`src/rtl/ahb_to_fpga_sram_if.sv`:
```
// AHB-Lite zero-wait-state bridge to a 1-cycle registered-read, byte-write FPGA SRAM.
// Optional access counters are built when AHB_SRAM_ACCESS_CNT_EN is defined.
module ahb_to_fpga_sram_if #(
  parameter int AW = 18
) (
  input  logic          HCLK,
  input  logic          HRESETn,
  input  logic          HSEL,
  input  logic          HREADY,
  input  logic [1:0]    HTRANS,
  input  logic [2:0]    HSIZE,
  input  logic          HWRITE,
  input  logic [AW-1:0] HADDR,
  input  logic [31:0]   HWDATA,
  output logic          HREADYOUT,
  output logic          HRESP,
  output logic [31:0]   HRDATA,
  input  logic [31:0]   SRAMRDATA,
  output logic [AW-3:0] SRAMADDR,
  output logic [31:0]   SRAMWDATA,
  output logic [3:0]    SRAMWEN,
  output logic          SRAMCS,
  output logic [31:0]   RDCNT,
  output logic [31:0]   WRCNT
);

  logic          accepted;
  logic          rd_ap;
  logic          wr_ap;
  logic          commit;
  logic          merge_hit;
  logic [3:0]    byte_en;
  logic [AW-3:0] wr_addr;
  logic [3:0]    wr_we;
  logic          wr_dph;
  logic [31:0]   buf_data;
  logic          buf_pend;
  logic          rd_dph;
  logic [AW-3:0] rd_addr;
  logic          unused_inputs;

  assign unused_inputs = &{1'b0, HTRANS[0]};

  assign HREADYOUT = 1'b1;
  assign HRESP     = 1'b0;

  assign accepted = HSEL & HREADY & HTRANS[1];
  assign rd_ap    = accepted & ~HWRITE;
  assign wr_ap    = accepted & HWRITE;
  // Reads own the SRAM port; a buffered write only drains on non-read cycles.
  assign commit   = buf_pend & ~rd_ap;

  always_comb begin
    byte_en = 4'b1111;
    case (HSIZE)
      3'd0:    byte_en = 4'b0001 << HADDR[1:0];
      3'd1:    byte_en = HADDR[1] ? 4'b1100 : 4'b0011;
      default: byte_en = 4'b1111;
    endcase
  end

  always_ff @(posedge HCLK or negedge HRESETn) begin
    if (!HRESETn) begin
      wr_addr  <= '0;
      wr_we    <= '0;
      wr_dph   <= 1'b0;
      buf_data <= '0;
      buf_pend <= 1'b0;
      rd_dph   <= 1'b0;
      rd_addr  <= '0;
    end else begin
      wr_dph <= wr_ap;
      rd_dph <= rd_ap;
      if (wr_ap) begin
        wr_addr <= HADDR[AW-1:2];
        wr_we   <= byte_en;
      end
      if (rd_ap) rd_addr <= HADDR[AW-1:2];
      if (wr_dph) buf_data <= HWDATA;
      if (wr_ap) buf_pend <= 1'b1;
      else if (commit) buf_pend <= 1'b0;
    end
  end

  always_comb begin
    SRAMCS    = 1'b0;
    SRAMWEN   = 4'b0000;
    SRAMADDR  = HADDR[AW-1:2];
    SRAMWDATA = buf_data;
    if (rd_ap) begin
      SRAMCS = 1'b1;
    end else if (buf_pend) begin
      SRAMCS    = 1'b1;
      SRAMWEN   = wr_we;
      SRAMADDR  = wr_addr;
      SRAMWDATA = wr_dph ? HWDATA : buf_data;
    end
  end

  // Bytes still sitting in the write buffer override stale SRAM read data.
  assign merge_hit = buf_pend & (rd_addr == wr_addr);

  always_comb begin
    HRDATA = 32'h0;
    if (rd_dph) begin
      for (int i = 0; i < 4; i++) begin
        HRDATA[8*i +: 8] = (merge_hit && wr_we[i]) ? buf_data[8*i +: 8] : SRAMRDATA[8*i +: 8];
      end
    end
  end

`ifdef AHB_SRAM_ACCESS_CNT_EN
  always_ff @(posedge HCLK or negedge HRESETn) begin
    if (!HRESETn) begin
      RDCNT <= 32'h0;
      WRCNT <= 32'h0;
    end else begin
      if (rd_ap) RDCNT <= RDCNT + 32'd1;
      if (wr_ap) WRCNT <= WRCNT + 32'd1;
    end
  end
`else
  assign RDCNT = 32'h0;
  assign WRCNT = 32'h0;
`endif

endmodule

```
`config.mk`:
```
export PLATFORM = asap7
export DESIGN_NAME = ahb_to_fpga_sram_if
export DESIGN_NICKNAME = d
export VERILOG_FILES = /design/src/rtl/ahb_to_fpga_sram_if.sv
export SDC_FILE = /design/constraint.sdc
export NUM_CORES = 1
export LEC_CHECK = 0
export BUFFER_PORTS_ARGS = -buffer_cell BUFx2_ASAP7_75t_R
export CAP_MARGIN = 10
export CORE_MARGIN = 1
export CORE_UTILIZATION = 35
export CORNER = TC
export DETAILED_ROUTE_END_ITERATION = 10
export PLACE_DENSITY = 0.59
export SYNTH_ARGS = -nofsm -noshare
export SYNTH_HDL_FRONTEND = slang
export SYNTH_SLANG_ARGS = --single-unit
export TNS_END_PERCENT = 30
```
`constraint.sdc`:
```
# times in ps, capacitances in fF
create_clock -name HCLK -period 360 [get_ports HCLK]
set_clock_uncertainty 10 [all_clocks]
set_input_delay 36 -clock HCLK [delete_from_list [all_inputs] [get_ports HCLK]]
set_output_delay 36 -clock HCLK [all_outputs]
set_load 2 [all_outputs]
```
==> out/results.tsv, run 1 <==
stage	metric	value	unit
run_status	outcome	finished, violations left	
run_status	failed_checks	setup timing	
layout	final_cell_mix	BUFx2 (245), AO21x1 (112), TIEHIx1 (72), DFFASRHQNx1 (71), TIELOx1 (65)	
power	clock_power_share	0.231	
placed_design	port_buffers	175	
global_routing	overflow	0	
floorplanning	ioPinCount	243	
synth	syn_inst	573	
layout	final_util	0.494	
timing	drv_slew	0	
global_routing	grt_pass1_wl	3.10	mm
route	first_pass_iters	4	
timing	tightest_slew	114	ps
route	routed_wl	2.02	mm
timing	slew-limit-headroom	0.645	
placed_design	dp_cells	911	
floorplanning	coreArea	199	um2
timing	fmax	2.34	GHz
global_routing	grtUsageTotal	0.0914	
critical_path	cp-end-kind	output pin	
floorplanning	start_util	0.356	
timing	fin_tns_setup	-2097	ps
floorplanning	die_area	263	um2
critical_path	critPathLaunch	wr_addr[13]	
clock_tree	tritoncts	done	
timing	hold_viol	0	
power	p_sw_frac	0.339	
clock_tree	htree_levels	3	
critical_path	critPathKind	reg2out	
critical_path	crit_slowest_cell	DFFASRHQNx1	
synth	yosysWarnings	1	
critical_path	cp_top_family	simple AND/OR/NAND/NOR gates	
floorplanning	die_y	16.2	um
critical_path	arrival	381	ps
power	leakagePower	78.6	nW
timing	rsz0062_at_grt	yes	
placed_design	dpl.hpwl	1.53	mm
critical_path	reg2reg_from	wr_dph	
layout	fin_cells	1026	
power	peakVddDrop	2.15	mV
power	p_seq_frac	0.360	
layout	final_common_cell	BUFx2	
layout	antennaDiodeCount	0	
timing	holdWs	2.92	ps
floorplanning	row_count	52	
global_routing	grt_start_max_net_pins	50	
global_routing	grt_pass1_vias	6243	
power	power_frac_comb	0.409	
clock_tree	clock_latency	62	ps
power	p_int	0.507	mW
synth	ys_seq_area_frac	0.380	
power	switching_power	0.260	mW
clock_tree	cts_buffer_depth	2	
synth	ys_seq_elements	71	
route	via_per_inst	6.36	
critical_path	path_buf_inv	2	
route	drc_errors	0	
synth	syn_area	70.9	um2
critical_path	slowest_delay	69	ps
critical_path	path_max_fanout	9	
critical_path	worstPathRequired	314	ps
worst_hold_path	min_path_type	in2reg	
worst_hold_path	min_from	HADDR[14]	
timing	setup_viol	48	
floorplanning	die_x	16.2	um
layout	drive_gt1_frac	0.443	
route	drtAntennaViolNets	0	
clock_tree	root_buffer	BUFx4	
timing	layout_setup_ws	-67.3	ps
clock_tree	numCtsBuffers	9	
route	wl_per_cell	1.97	um
synth	yosys.cell_types.count	24	
critical_path	crit_path_frequent_cell	OR4x1	
clock_tree	clock_sinks	71	
layout	final_nets	1009	
placed_design	gp_congestion	0.571	
route	drt_iter0_markers	82	
timing	period_minus_slack	427	ps
power	power.density	7790	nW/um2
critical_path	critPathLaunchType	flop	
run	maxCapViolCount	0	
power	power	0.767	mW
clock_tree	cts.clk_slew.worst_paths	22	ps
route	num_vias	6528	
timing	period_share	1.19	
layout	syn2layout_area_growth	38.9	%
critical_path	timing.critical_path.cells	XOR2x1, OR4x1, OR4x1, BUFx6f, OR4x1, OA211x2, BUFx6f	
synth	synth_area_per_cell	0.124	um2
-- layout make-up --
class                   count  area (um2)
inverters                  49        2.14
flip-flops and latches     71        26.9
clock inverters             1      0.0729
well taps                 104        3.03
tie cells                 137        5.99
fillers                  1082         101
repair buffers            306        24.9
multi-input cells         343        33.5
clock buffers              15        1.85
-- cells by family (layout without fill, tap and decap cells) --
| family | after synthesis | count (layout) | synth area share |
|---|---|---|---|
| other cells | 2 | 137 | 0.00123 |
| flops | 71 | 71 | 0.380 |
| buf+inv | 157 | 371 | 0.149 |
| compound gates | 165 | 165 | 0.227 |
| simple gates | 167 | 167 | 0.218 |
| xor+xnor | 11 | 11 | 0.0253 |
-- worst register-to-register path: cells and delay by family (launching register included) --
kind	cells	stage delay, ps
compound gates	1	12
buf+inv	2	67
flops	1	92
simple gates	1	20
-- sequential cells by signal (all words and copies together), names as in the netlist --
name,cells
wr_we,4
buf_data,32
wr_dph,1
rd_dph,1
buf_pend,1
rd_addr,16
wr_addr,16
-- per-stage QoR --
stage | worst slack [ps] | instance area, um2
2_1_floorplan | 26.1 | 76.8
3_3_place_gp | -2.07 | 87.6
3_5_place_dp | -6.42 | 87.6
4_1_cts | -71.3 | 96.9
5_1_grt | -81.0 | 98.4
6_report | -67.3 | 98.4
-- power groups by stage --
| stage | registers [mW] | logic [mW] | clock network (mW) |
|---|---|---|---|
| detailed placement | 0.282 | 0.290 | 0 |
| finish | 0.276 | 0.313 | 0.177 |
| global placement | 0.281 | 0.287 | 0 |
| global route | 0.279 | 0.328 | 0.186 |
| CTS | 0.277 | 0.309 | 0.179 |
| floorplan | 0.282 | 0.216 | 0 |
-- Yosys cell counts (all sizes together) --
master	count	share of area
OAI21	3	0.0049
NOR3	4	0.0090
DFFASRHQN	71	0.38
OA31	2	0.0062
AO22	4	0.0074
OA21	8	0.012
INV	49	0.030
AND3	40	0.049
AOI21	3	0.0049
BUF	108	0.12
TIEHI	1	0.00062
OR3	1	0.0012
OA211	32	0.053
NOR2	45	0.056
AO21	113	0.14
OR4	38	0.055
AND2	32	0.039
NAND2	7	0.0086
XOR2	11	0.025
TIELO	1	0.00062
-- routing by layer --
layer	up-vias	global-route usage	wire length [um]
M3	511	0.180	926
M4	128	0.0270	221
M5	0	0.0368	115
M2	3455	0.204	759
M1	2434	-	-
M6	0	0	0
M7	-	0	0
-- path summary, 6_finish.rpt --
check                                to  slack [ps]  cells past startpoint
setup / recovery             HRDATA[13]         -67                      7
hold / removal              rd_addr[12]           3                      3
setup reg to reg           buf_data[21]         140                      4
hold reg to reg                wr_we[1]          54                      1
max in group asynchronous   buf_data[5]         296                      3
min in group asynchronous    rd_addr[0]           3                      3
-- what timing repair did --
item | in CTS | in global routing
hold buffers | 89 | 7
pin swaps | 2 | 0
endpoints found under the setup margin | 54 | 64
endpoints found under the hold margin | 88 | 7
setup buffers | 1 | 2
gates resized for setup | 36 | 15
(Power assumes the default switching activity.)
==> run 2: changes to the inputs <==
--- a/config.mk
+++ b/config.mk
@@ -11,6 +11,7 @@
 export CORE_UTILIZATION = 35
 export CORNER = TC
 export DETAILED_ROUTE_END_ITERATION = 10
+export MAX_ROUTING_LAYER = M5
 export PLACE_DENSITY = 0.59
 export SYNTH_ARGS = -nofsm -noshare
 export SYNTH_HDL_FRONTEND = slang
==> run 2 against run 1 <==
The flow finishes with violations (hold timing, setup timing); sequential cell count unchanged; cell area up 0.47%; clock power down 6%; critical path depth unchanged; sequential power about the same; utilization up 0.23 points; combinational power up 2%; non-clock buffer count up 2; fmax down 1.3%; cell count up 0.29%; global-route usage up 3.0 points; largest power group unchanged.
==> out/results.tsv, run 2 (synthesis gave the netlist of run 1 again) <==
stage	metric	value	unit	change
timing	tightest_slew	114	ps	about the same
clock_tree	tritoncts	done		unchanged
route	wl_per_cell	2.02	um	was 1.97 um
critical_path	timing.critical_path.cells	XOR2x2, OR4x1, OR4x1, BUFx6f, OR4x1, OA211x2, BUFx3		was XOR2x1, OR4x1, OR4x1, BUFx6f, OR4x1, OA211x2, BUFx6f
layout	final_nets	1012		was 1009
placed_design	port_buffers	175		unchanged
floorplanning	coreArea	199	um2	unchanged
layout	reg.largest.list	buf_data (32), rd_addr (16), wr_addr (16)		unchanged
layout	largest_register_ffs	32		unchanged
clock_tree	cts_buffer_depth	2		unchanged
floorplanning	row_count	52		unchanged
critical_path	critPathKind	reg2out		unchanged
timing	rsz0062_at_grt	yes		unchanged
layout	syn2layout_area_growth	39.5	%	was 38.9%
global_routing	grtUsageTotal	0.122		was 0.0914
route	num_vias	6579		was 6528
floorplanning	die_y	16.2	um	unchanged
critical_path	crit_slowest_cell	DFFASRHQNx1		unchanged
route	routed_wl	2.08	mm	was 2.02 mm
timing	holdWs	-2.44	ps	was 2.92 ps
timing	hold_viol	2		was 0
critical_path	slowest_delay	68	ps	was 69 ps
route	drtAntennaViolNets	0		unchanged
clock_tree	cts.clk_slew.worst_paths	25	ps	was 22 ps
timing	setup_viol	52		was 48
critical_path	path_buf_inv	2		unchanged
clock_tree	htree_levels	3		unchanged
critical_path	path_max_fanout	9		unchanged
power	leakagePower	79.3	nW	was 78.6 nW
timing	layout_setup_ws	-73.1	ps	was -67.3 ps
floorplanning	die_x	16.2	um	unchanged
timing	fin_tns_setup	-2155	ps	was -2097 ps
run	maxCapViolCount	0		unchanged
layout	antennaDiodeCount	0		unchanged
run_status	failed_checks	hold timing, setup timing		was setup timing
placed_design	placed_cell_area	87.5	um2	was 87.6 um2
floorplanning	ioPinCount	243		unchanged
critical_path	arrival	387	ps	was 381 ps
run_status	outcome	finished, violations left		unchanged
layout	final_util	0.496		was 0.494
critical_path	cp-end-kind	output pin		unchanged
timing	drv_slew	0		unchanged
timing	slew-limit-headroom	0.645		about the same
power	power	0.761	mW	was 0.767 mW
power	peakVddDrop	2.51	mV	was 2.15 mV
critical_path	cp_num_cells	7		unchanged
timing	fmax	2.31	GHz	was 2.34 GHz
global_routing	grt_start_max_net_pins	50		unchanged
route	via_per_inst	6.39		was 6.36
clock_tree	clock_sinks	71		unchanged
critical_path	ff2ff_setup_slack	141	ps	was 140 ps
worst_hold_path	min_path_type	in2async		was in2reg
timing	period_minus_slack	433	ps	was 427 ps
critical_path	r2r_cells	3		was 4
global_routing	grt_pass1_vias	6436		was 6243
clock_tree	root_buffer	BUFx4		unchanged
layout	top_register	buf_data		unchanged
power	power.density	7690	nW/um2	was 7790 nW/um2
route	drt_iter0_markers	157		was 82
clock_tree	clock_latency	64	ps	was 62 ps
layout	final_area	98.9	um2	was 98.4 um2
global_routing	overflow	0		unchanged
layout	drive_gt1_frac	0.445		was 0.443
floorplanning	start_util	0.356		unchanged
layout	final_common_cell	BUFx2		unchanged
route	drc_errors	0		unchanged
critical_path	worstPathRequired	314	ps	about the same
critical_path	critPathLaunchType	flop		unchanged
global_routing	grt_pass1_wl	3.18	mm	was 3.10 mm
placed_design	dpl.hpwl	1.52	mm	was 1.53 mm
route	first_pass_iters	3		was 4
critical_path	cp_top_family	simple AND/OR/NAND/NOR gates		unchanged
critical_path	crit_path_frequent_cell	OR4x1		unchanged
placed_design	gp_congestion	0.618		was 0.571
layout	final_cell_mix	BUFx2 (239), AO21x1 (112), TIEHIx1 (72), DFFASRHQNx1 (71), TIELOx1 (65)		was BUFx2 (245), AO21x1 (112), TIEHIx1 (72), DFFASRHQNx1 (71), TIELOx1 (65)
floorplanning	die_area	263	um2	unchanged
clock_tree	numCtsBuffers	9		unchanged
timing	period_share	1.20		was 1.19
[run 2: through the flow]
step / worst slack, ps / hold slack (ps) / cells
2_1_floorplan: 26.1 / 4.84 / 708
3_3_place_gp: -1.49 / 45.5 / 910
3_5_place_dp: -4.60 / 45.6 / 910
4_1_cts: -69.3 / 0.162 / 1023
5_1_grt: -83.8 / 0.521 / 1029
6_report: -73.1 / -2.44 / 1029
[run 2: report_power, final]
group / switching (mW) / total [mW] / internal, mW
Clock: 0.0864 / 0.166 / 0.0797
Combinational: 0.153 / 0.319 / 0.166
Sequential: 0.0281 / 0.276 / 0.248
Total: 0.267 / 0.761 / 0.494
[run 2: timing repair]
item	CTS	global route
pin swaps	10	15
hold buffers	95	2
setup endpoints to repair	55	64
gates resized for setup	40	20
setup buffers	2	3
hold endpoints to repair	88	2
cloned	0	1
[run 2: worst reg2reg max path: cells and delay by family (launching register included)]
| family | cells | stage delay (ps) |
|---|---|---|
| AOI/OAI and AO/OA | 1 | 35 |
| buffers and inverters | 2 | 91 |
| DFF | 1 | 69 |
[run 2: layer usage]
metal / vias to the layer above / wire length, um / GRT usage / share of wire
M1: 2441 / - / - / -
M2: 3442 / 783 / 0.204 / 0.38
M3: 560 / 946 / 0.184 / 0.46
M4: 136 / 222 / 0.0302 / 0.11
M5: 0 / 124 / 0.0402 / 0.060
M6: 0 / 0 / - / 0
M7: - / 0 / - / 0
[run 2: final timing paths]
kind	from	end
min	HRESETn	rd_addr[0]
max	rd_addr[6]	HRDATA[10]
min reg2reg	wr_we[1]	wr_we[1]
max reg2reg	buf_pend	buf_pend
min in group HCLK	HADDR[17]	rd_addr[15]
max in group asynchronous	HRESETn	buf_data[30]
[run 2: final cells by class]
cell class / count / area (um2)
Fill cell: 1111 / 101
Multi-Input combinational cell: 344 / 33.8
Sequential cell: 71 / 26.9
Timing Repair Buffer: 308 / 25.3
Tie cell: 137 / 5.99
Tap cell: 104 / 3.03
Inverter: 49 / 2.14
Clock buffer: 12 / 1.47
Clock inverter: 4 / 0.321
==> run 3: changes to the inputs <==
--- a/config.mk
+++ b/config.mk
@@ -11,6 +11,7 @@
 export CORE_UTILIZATION = 35
 export CORNER = TC
 export DETAILED_ROUTE_END_ITERATION = 10
+export HOLD_SLACK_MARGIN = 3.0
 export MAX_ROUTING_LAYER = M5
 export PLACE_DENSITY = 0.59
 export SYNTH_ARGS = -nofsm -noshare
==> constraint.sdc (replaced) <==
# times in ps, capacitances in fF
create_clock -name HCLK -period 530 [get_ports HCLK]
set_clock_uncertainty 10 [all_clocks]
set_input_delay 53 -clock HCLK [delete_from_list [all_inputs] [get_ports HCLK]]
set_output_delay 53 -clock HCLK [all_outputs]
set_load 2 [all_outputs]
==> run 3 against run 2 <==
The flow now finishes without violations; global-route usage down 0.62 points; via count decreased by 5.5%; combinational power is 40% lower; hold slack better by 13 ps; wire length is 4.0% lower; utilization down 4.2 points; sequential cell count unchanged; power decreased by 34%; sequential share of layout area up 2.5 points; non-clock buffer count down 76; first-iteration DRC count shrank 10%; die area is the same.
==> out/results.tsv, run 3 (synthesis gave the netlist of run 1 again) <==
stage	metric	value	unit	change
timing	rsz0062_at_grt	no		was yes
floorplanning	ioPinCount	243		unchanged
critical_path	timing.critical_path.cells	INVx1, AO22x1, OR4x1, BUFx3, OR4x1, OA211x2, BUFx2		was XOR2x2, OR4x1, OR4x1, BUFx6f, OR4x1, OA211x2, BUFx3
layout	fillers	1101		was 1111
global_routing	grt_pass1_wl	3.01	mm	was 3.18 mm
layout	top_register	buf_data		unchanged
critical_path	cp_top_family	simple AND/OR/NAND/NOR gates		unchanged
floorplanning	coreArea	199	um2	unchanged
placed_design	port_buffers	175		unchanged
layout	final_nets	935		was 1012
layout	reg.largest.list	buf_data (32), rd_addr (16), wr_addr (16)		unchanged
floorplanning	row_count	52		unchanged
global_routing	grt.m2_usage	0.213		was 0.204
placed_design	dp_cells	890		was 910
timing	hold_viol	0		was 2
layout	fin_cells	952		was 1029
timing	period_share	0.944		
clock_tree	clock_sinks	71		unchanged
critical_path	slowest_delay	98	ps	was 68 ps
power	power	0.502	mW	was 0.761 mW
timing	period_minus_slack	500	ps	
power	clock_power_share	0.239		was 0.218
route	drtAntennaViolNets	0		unchanged
clock_tree	cts_buffer_depth	2		unchanged
power	p_int	0.326	mW	was 0.494 mW
route	num_vias	6220		was 6579
route	drt_iter0_markers	141		was 157
route	first_pass_iters	4		was 3
layout	final_util	0.454		was 0.496
power	peakVddDrop	1.35	mV	was 2.51 mV
layout	largest_register_ffs	32		unchanged
timing	fmax	2.00	GHz	
route	wl_per_cell	2.09	um	was 2.02 um
layout	final_cell_mix	BUFx2 (221), AO21x1 (112), TIEHIx1 (72), DFFASRHQNx1 (71), TIELOx1 (65)		was BUFx2 (239), AO21x1 (112), TIEHIx1 (72), DFFASRHQNx1 (71), TIELOx1 (65)
critical_path	path_buf_inv	3		was 2
global_routing	grt_start_max_net_pins	39		was 50
layout	syn2layout_area_growth	27.6	%	was 39.5%
route	routed_wl	1.99	mm	was 2.08 mm
global_routing	grtUsagem4	0.0251		was 0.0302
power	leakagePower	64.5	nW	was 79.3 nW
worst_hold_path	min_path_type	in2async		unchanged
floorplanning	start_util	0.356		unchanged
clock_tree	cts.clk_slew.worst_paths	24	ps	was 25 ps
clock_tree	numCtsBuffers	9		unchanged
critical_path	cp-end-kind	output pin		unchanged
route	via_per_inst	6.53		was 6.39
critical_path	r2r_cells	4		was 3
layout	final_common_cell	BUFx2		unchanged
critical_path	crit_slowest_cell	OR4x1		was DFFASRHQNx1
global_routing	overflow	0		unchanged
placed_design	gp_congestion	0.642		was 0.618
clock_tree	postCtsSetupBuffers	0		was 2
layout	antennaDiodeCount	0		unchanged
critical_path	crit_path_frequent_cell	OR4x1		unchanged
power	switching_power	0.177	mW	was 0.267 mW
clock_tree	root_buffer	BUFx4		unchanged
floorplanning	die_x	16.2	um	unchanged
layout	final_area	90.5	um2	was 98.9 um2
critical_path	path_max_fanout	20		was 9
run_status	outcome	finished clean		was finished, violations left
placed_design	placed_cell_area	85.2	um2	was 87.5 um2
power	power_frac_comb	0.382		was 0.419
critical_path	worstPathRequired	467	ps	was 314 ps
power	p_sw_frac	0.352		was 0.351
placed_design	dpl.hpwl	1.50	mm	was 1.52 mm
floorplanning	die_area	263	um2	unchanged
placed_design	dp_slack	84.8	ps	was -4.60 ps
timing	tightest_slew	254	ps	was 114 ps
floorplanning	die_y	16.2	um	unchanged
clock_tree	tritoncts	done		unchanged
power	p_seq_frac	0.379		was 0.363
timing	holdWs	11.0	ps	was -2.44 ps
power	power.density	5550	nW/um2	was 7690 nW/um2
clock_tree	clock_latency	63	ps	was 64 ps
timing	drv_slew	0		unchanged
run	maxCapViolCount	0		unchanged
global_routing	grtUsageTotal	0.116		was 0.122
global_routing	grt.busiest_layer	M2		unchanged
timing	layout_setup_ws	29.7	ps	was -73.1 ps
global_routing	m3_usage	0.161		was 0.184
critical_path	arrival	437	ps	was 387 ps
timing	slew-limit-headroom	0.207		was 0.645
layout	drive_gt1_frac	0.393		was 0.445
global_routing	grt_pass1_vias	5886		was 6436
critical_path	cp_num_cells	7		unchanged
timing	fin_tns_setup	0	ps	was -2155 ps
critical_path	critPathLaunchType	flop		unchanged
critical_path	critPathKind	reg2out		unchanged
timing	setup_viol	0		was 52
route	drc_errors	0		unchanged
clock_tree	htree_levels	3		unchanged
## run 3: path summary, 6_finish.rpt
path | to | slack [ps] | start
setup / recovery | HRDATA[13] | 30 | wr_addr[11]
hold / removal | buf_data[18] | 11 | HRESETn
setup reg to reg | buf_data[9] | 217 | wr_dph
hold reg to reg | wr_we[1] | 53 | wr_we[1]
max in group asynchronous | buf_data[16] | 352 | HRESETn
min in group HCLK | buf_pend | 13 | HWRITE
## run 3: power groups by stage
stage | Combinational (mW) | Sequential, mW | Clock [mW]
6_report | 0.192 | 0.190 | 0.120
2_1_floorplan | 0.147 | 0.192 | 0
4_1_cts | 0.192 | 0.191 | 0.122
3_3_place_gp | 0.183 | 0.194 | 0
5_1_grt | 0.201 | 0.192 | 0.128
3_5_place_dp | 0.185 | 0.194 | 0
## run 3: repair_timing
action,4_1_cts,5_1_grt
setup endpoints to repair,0,15
hold buffers,46,0
hold endpoints to repair,61,0
resized for setup,0,1
## run 3: final cells by class
cell class	count	area (um2)	area share
sequential	71	26.9	0.298
tap	104	3.03	0.0335
clock inverter	3	0.277	0.00306
tie	137	5.99	0.0662
multi-input combinational	343	33.4	0.369
timing repair buffer	232	17.1	0.189
inverter	49	2.14	0.0237
clock buffer	13	1.65	0.0182
## run 3: routing by layer
layer,up-vias,part of all wire,wire [um]
M3,515,0.43,862
M7,-,0,0
M6,0,0,0
M4,127,0.11,214
M1,2286,-,-
M5,0,0.060,119
M2,3292,0.40,797
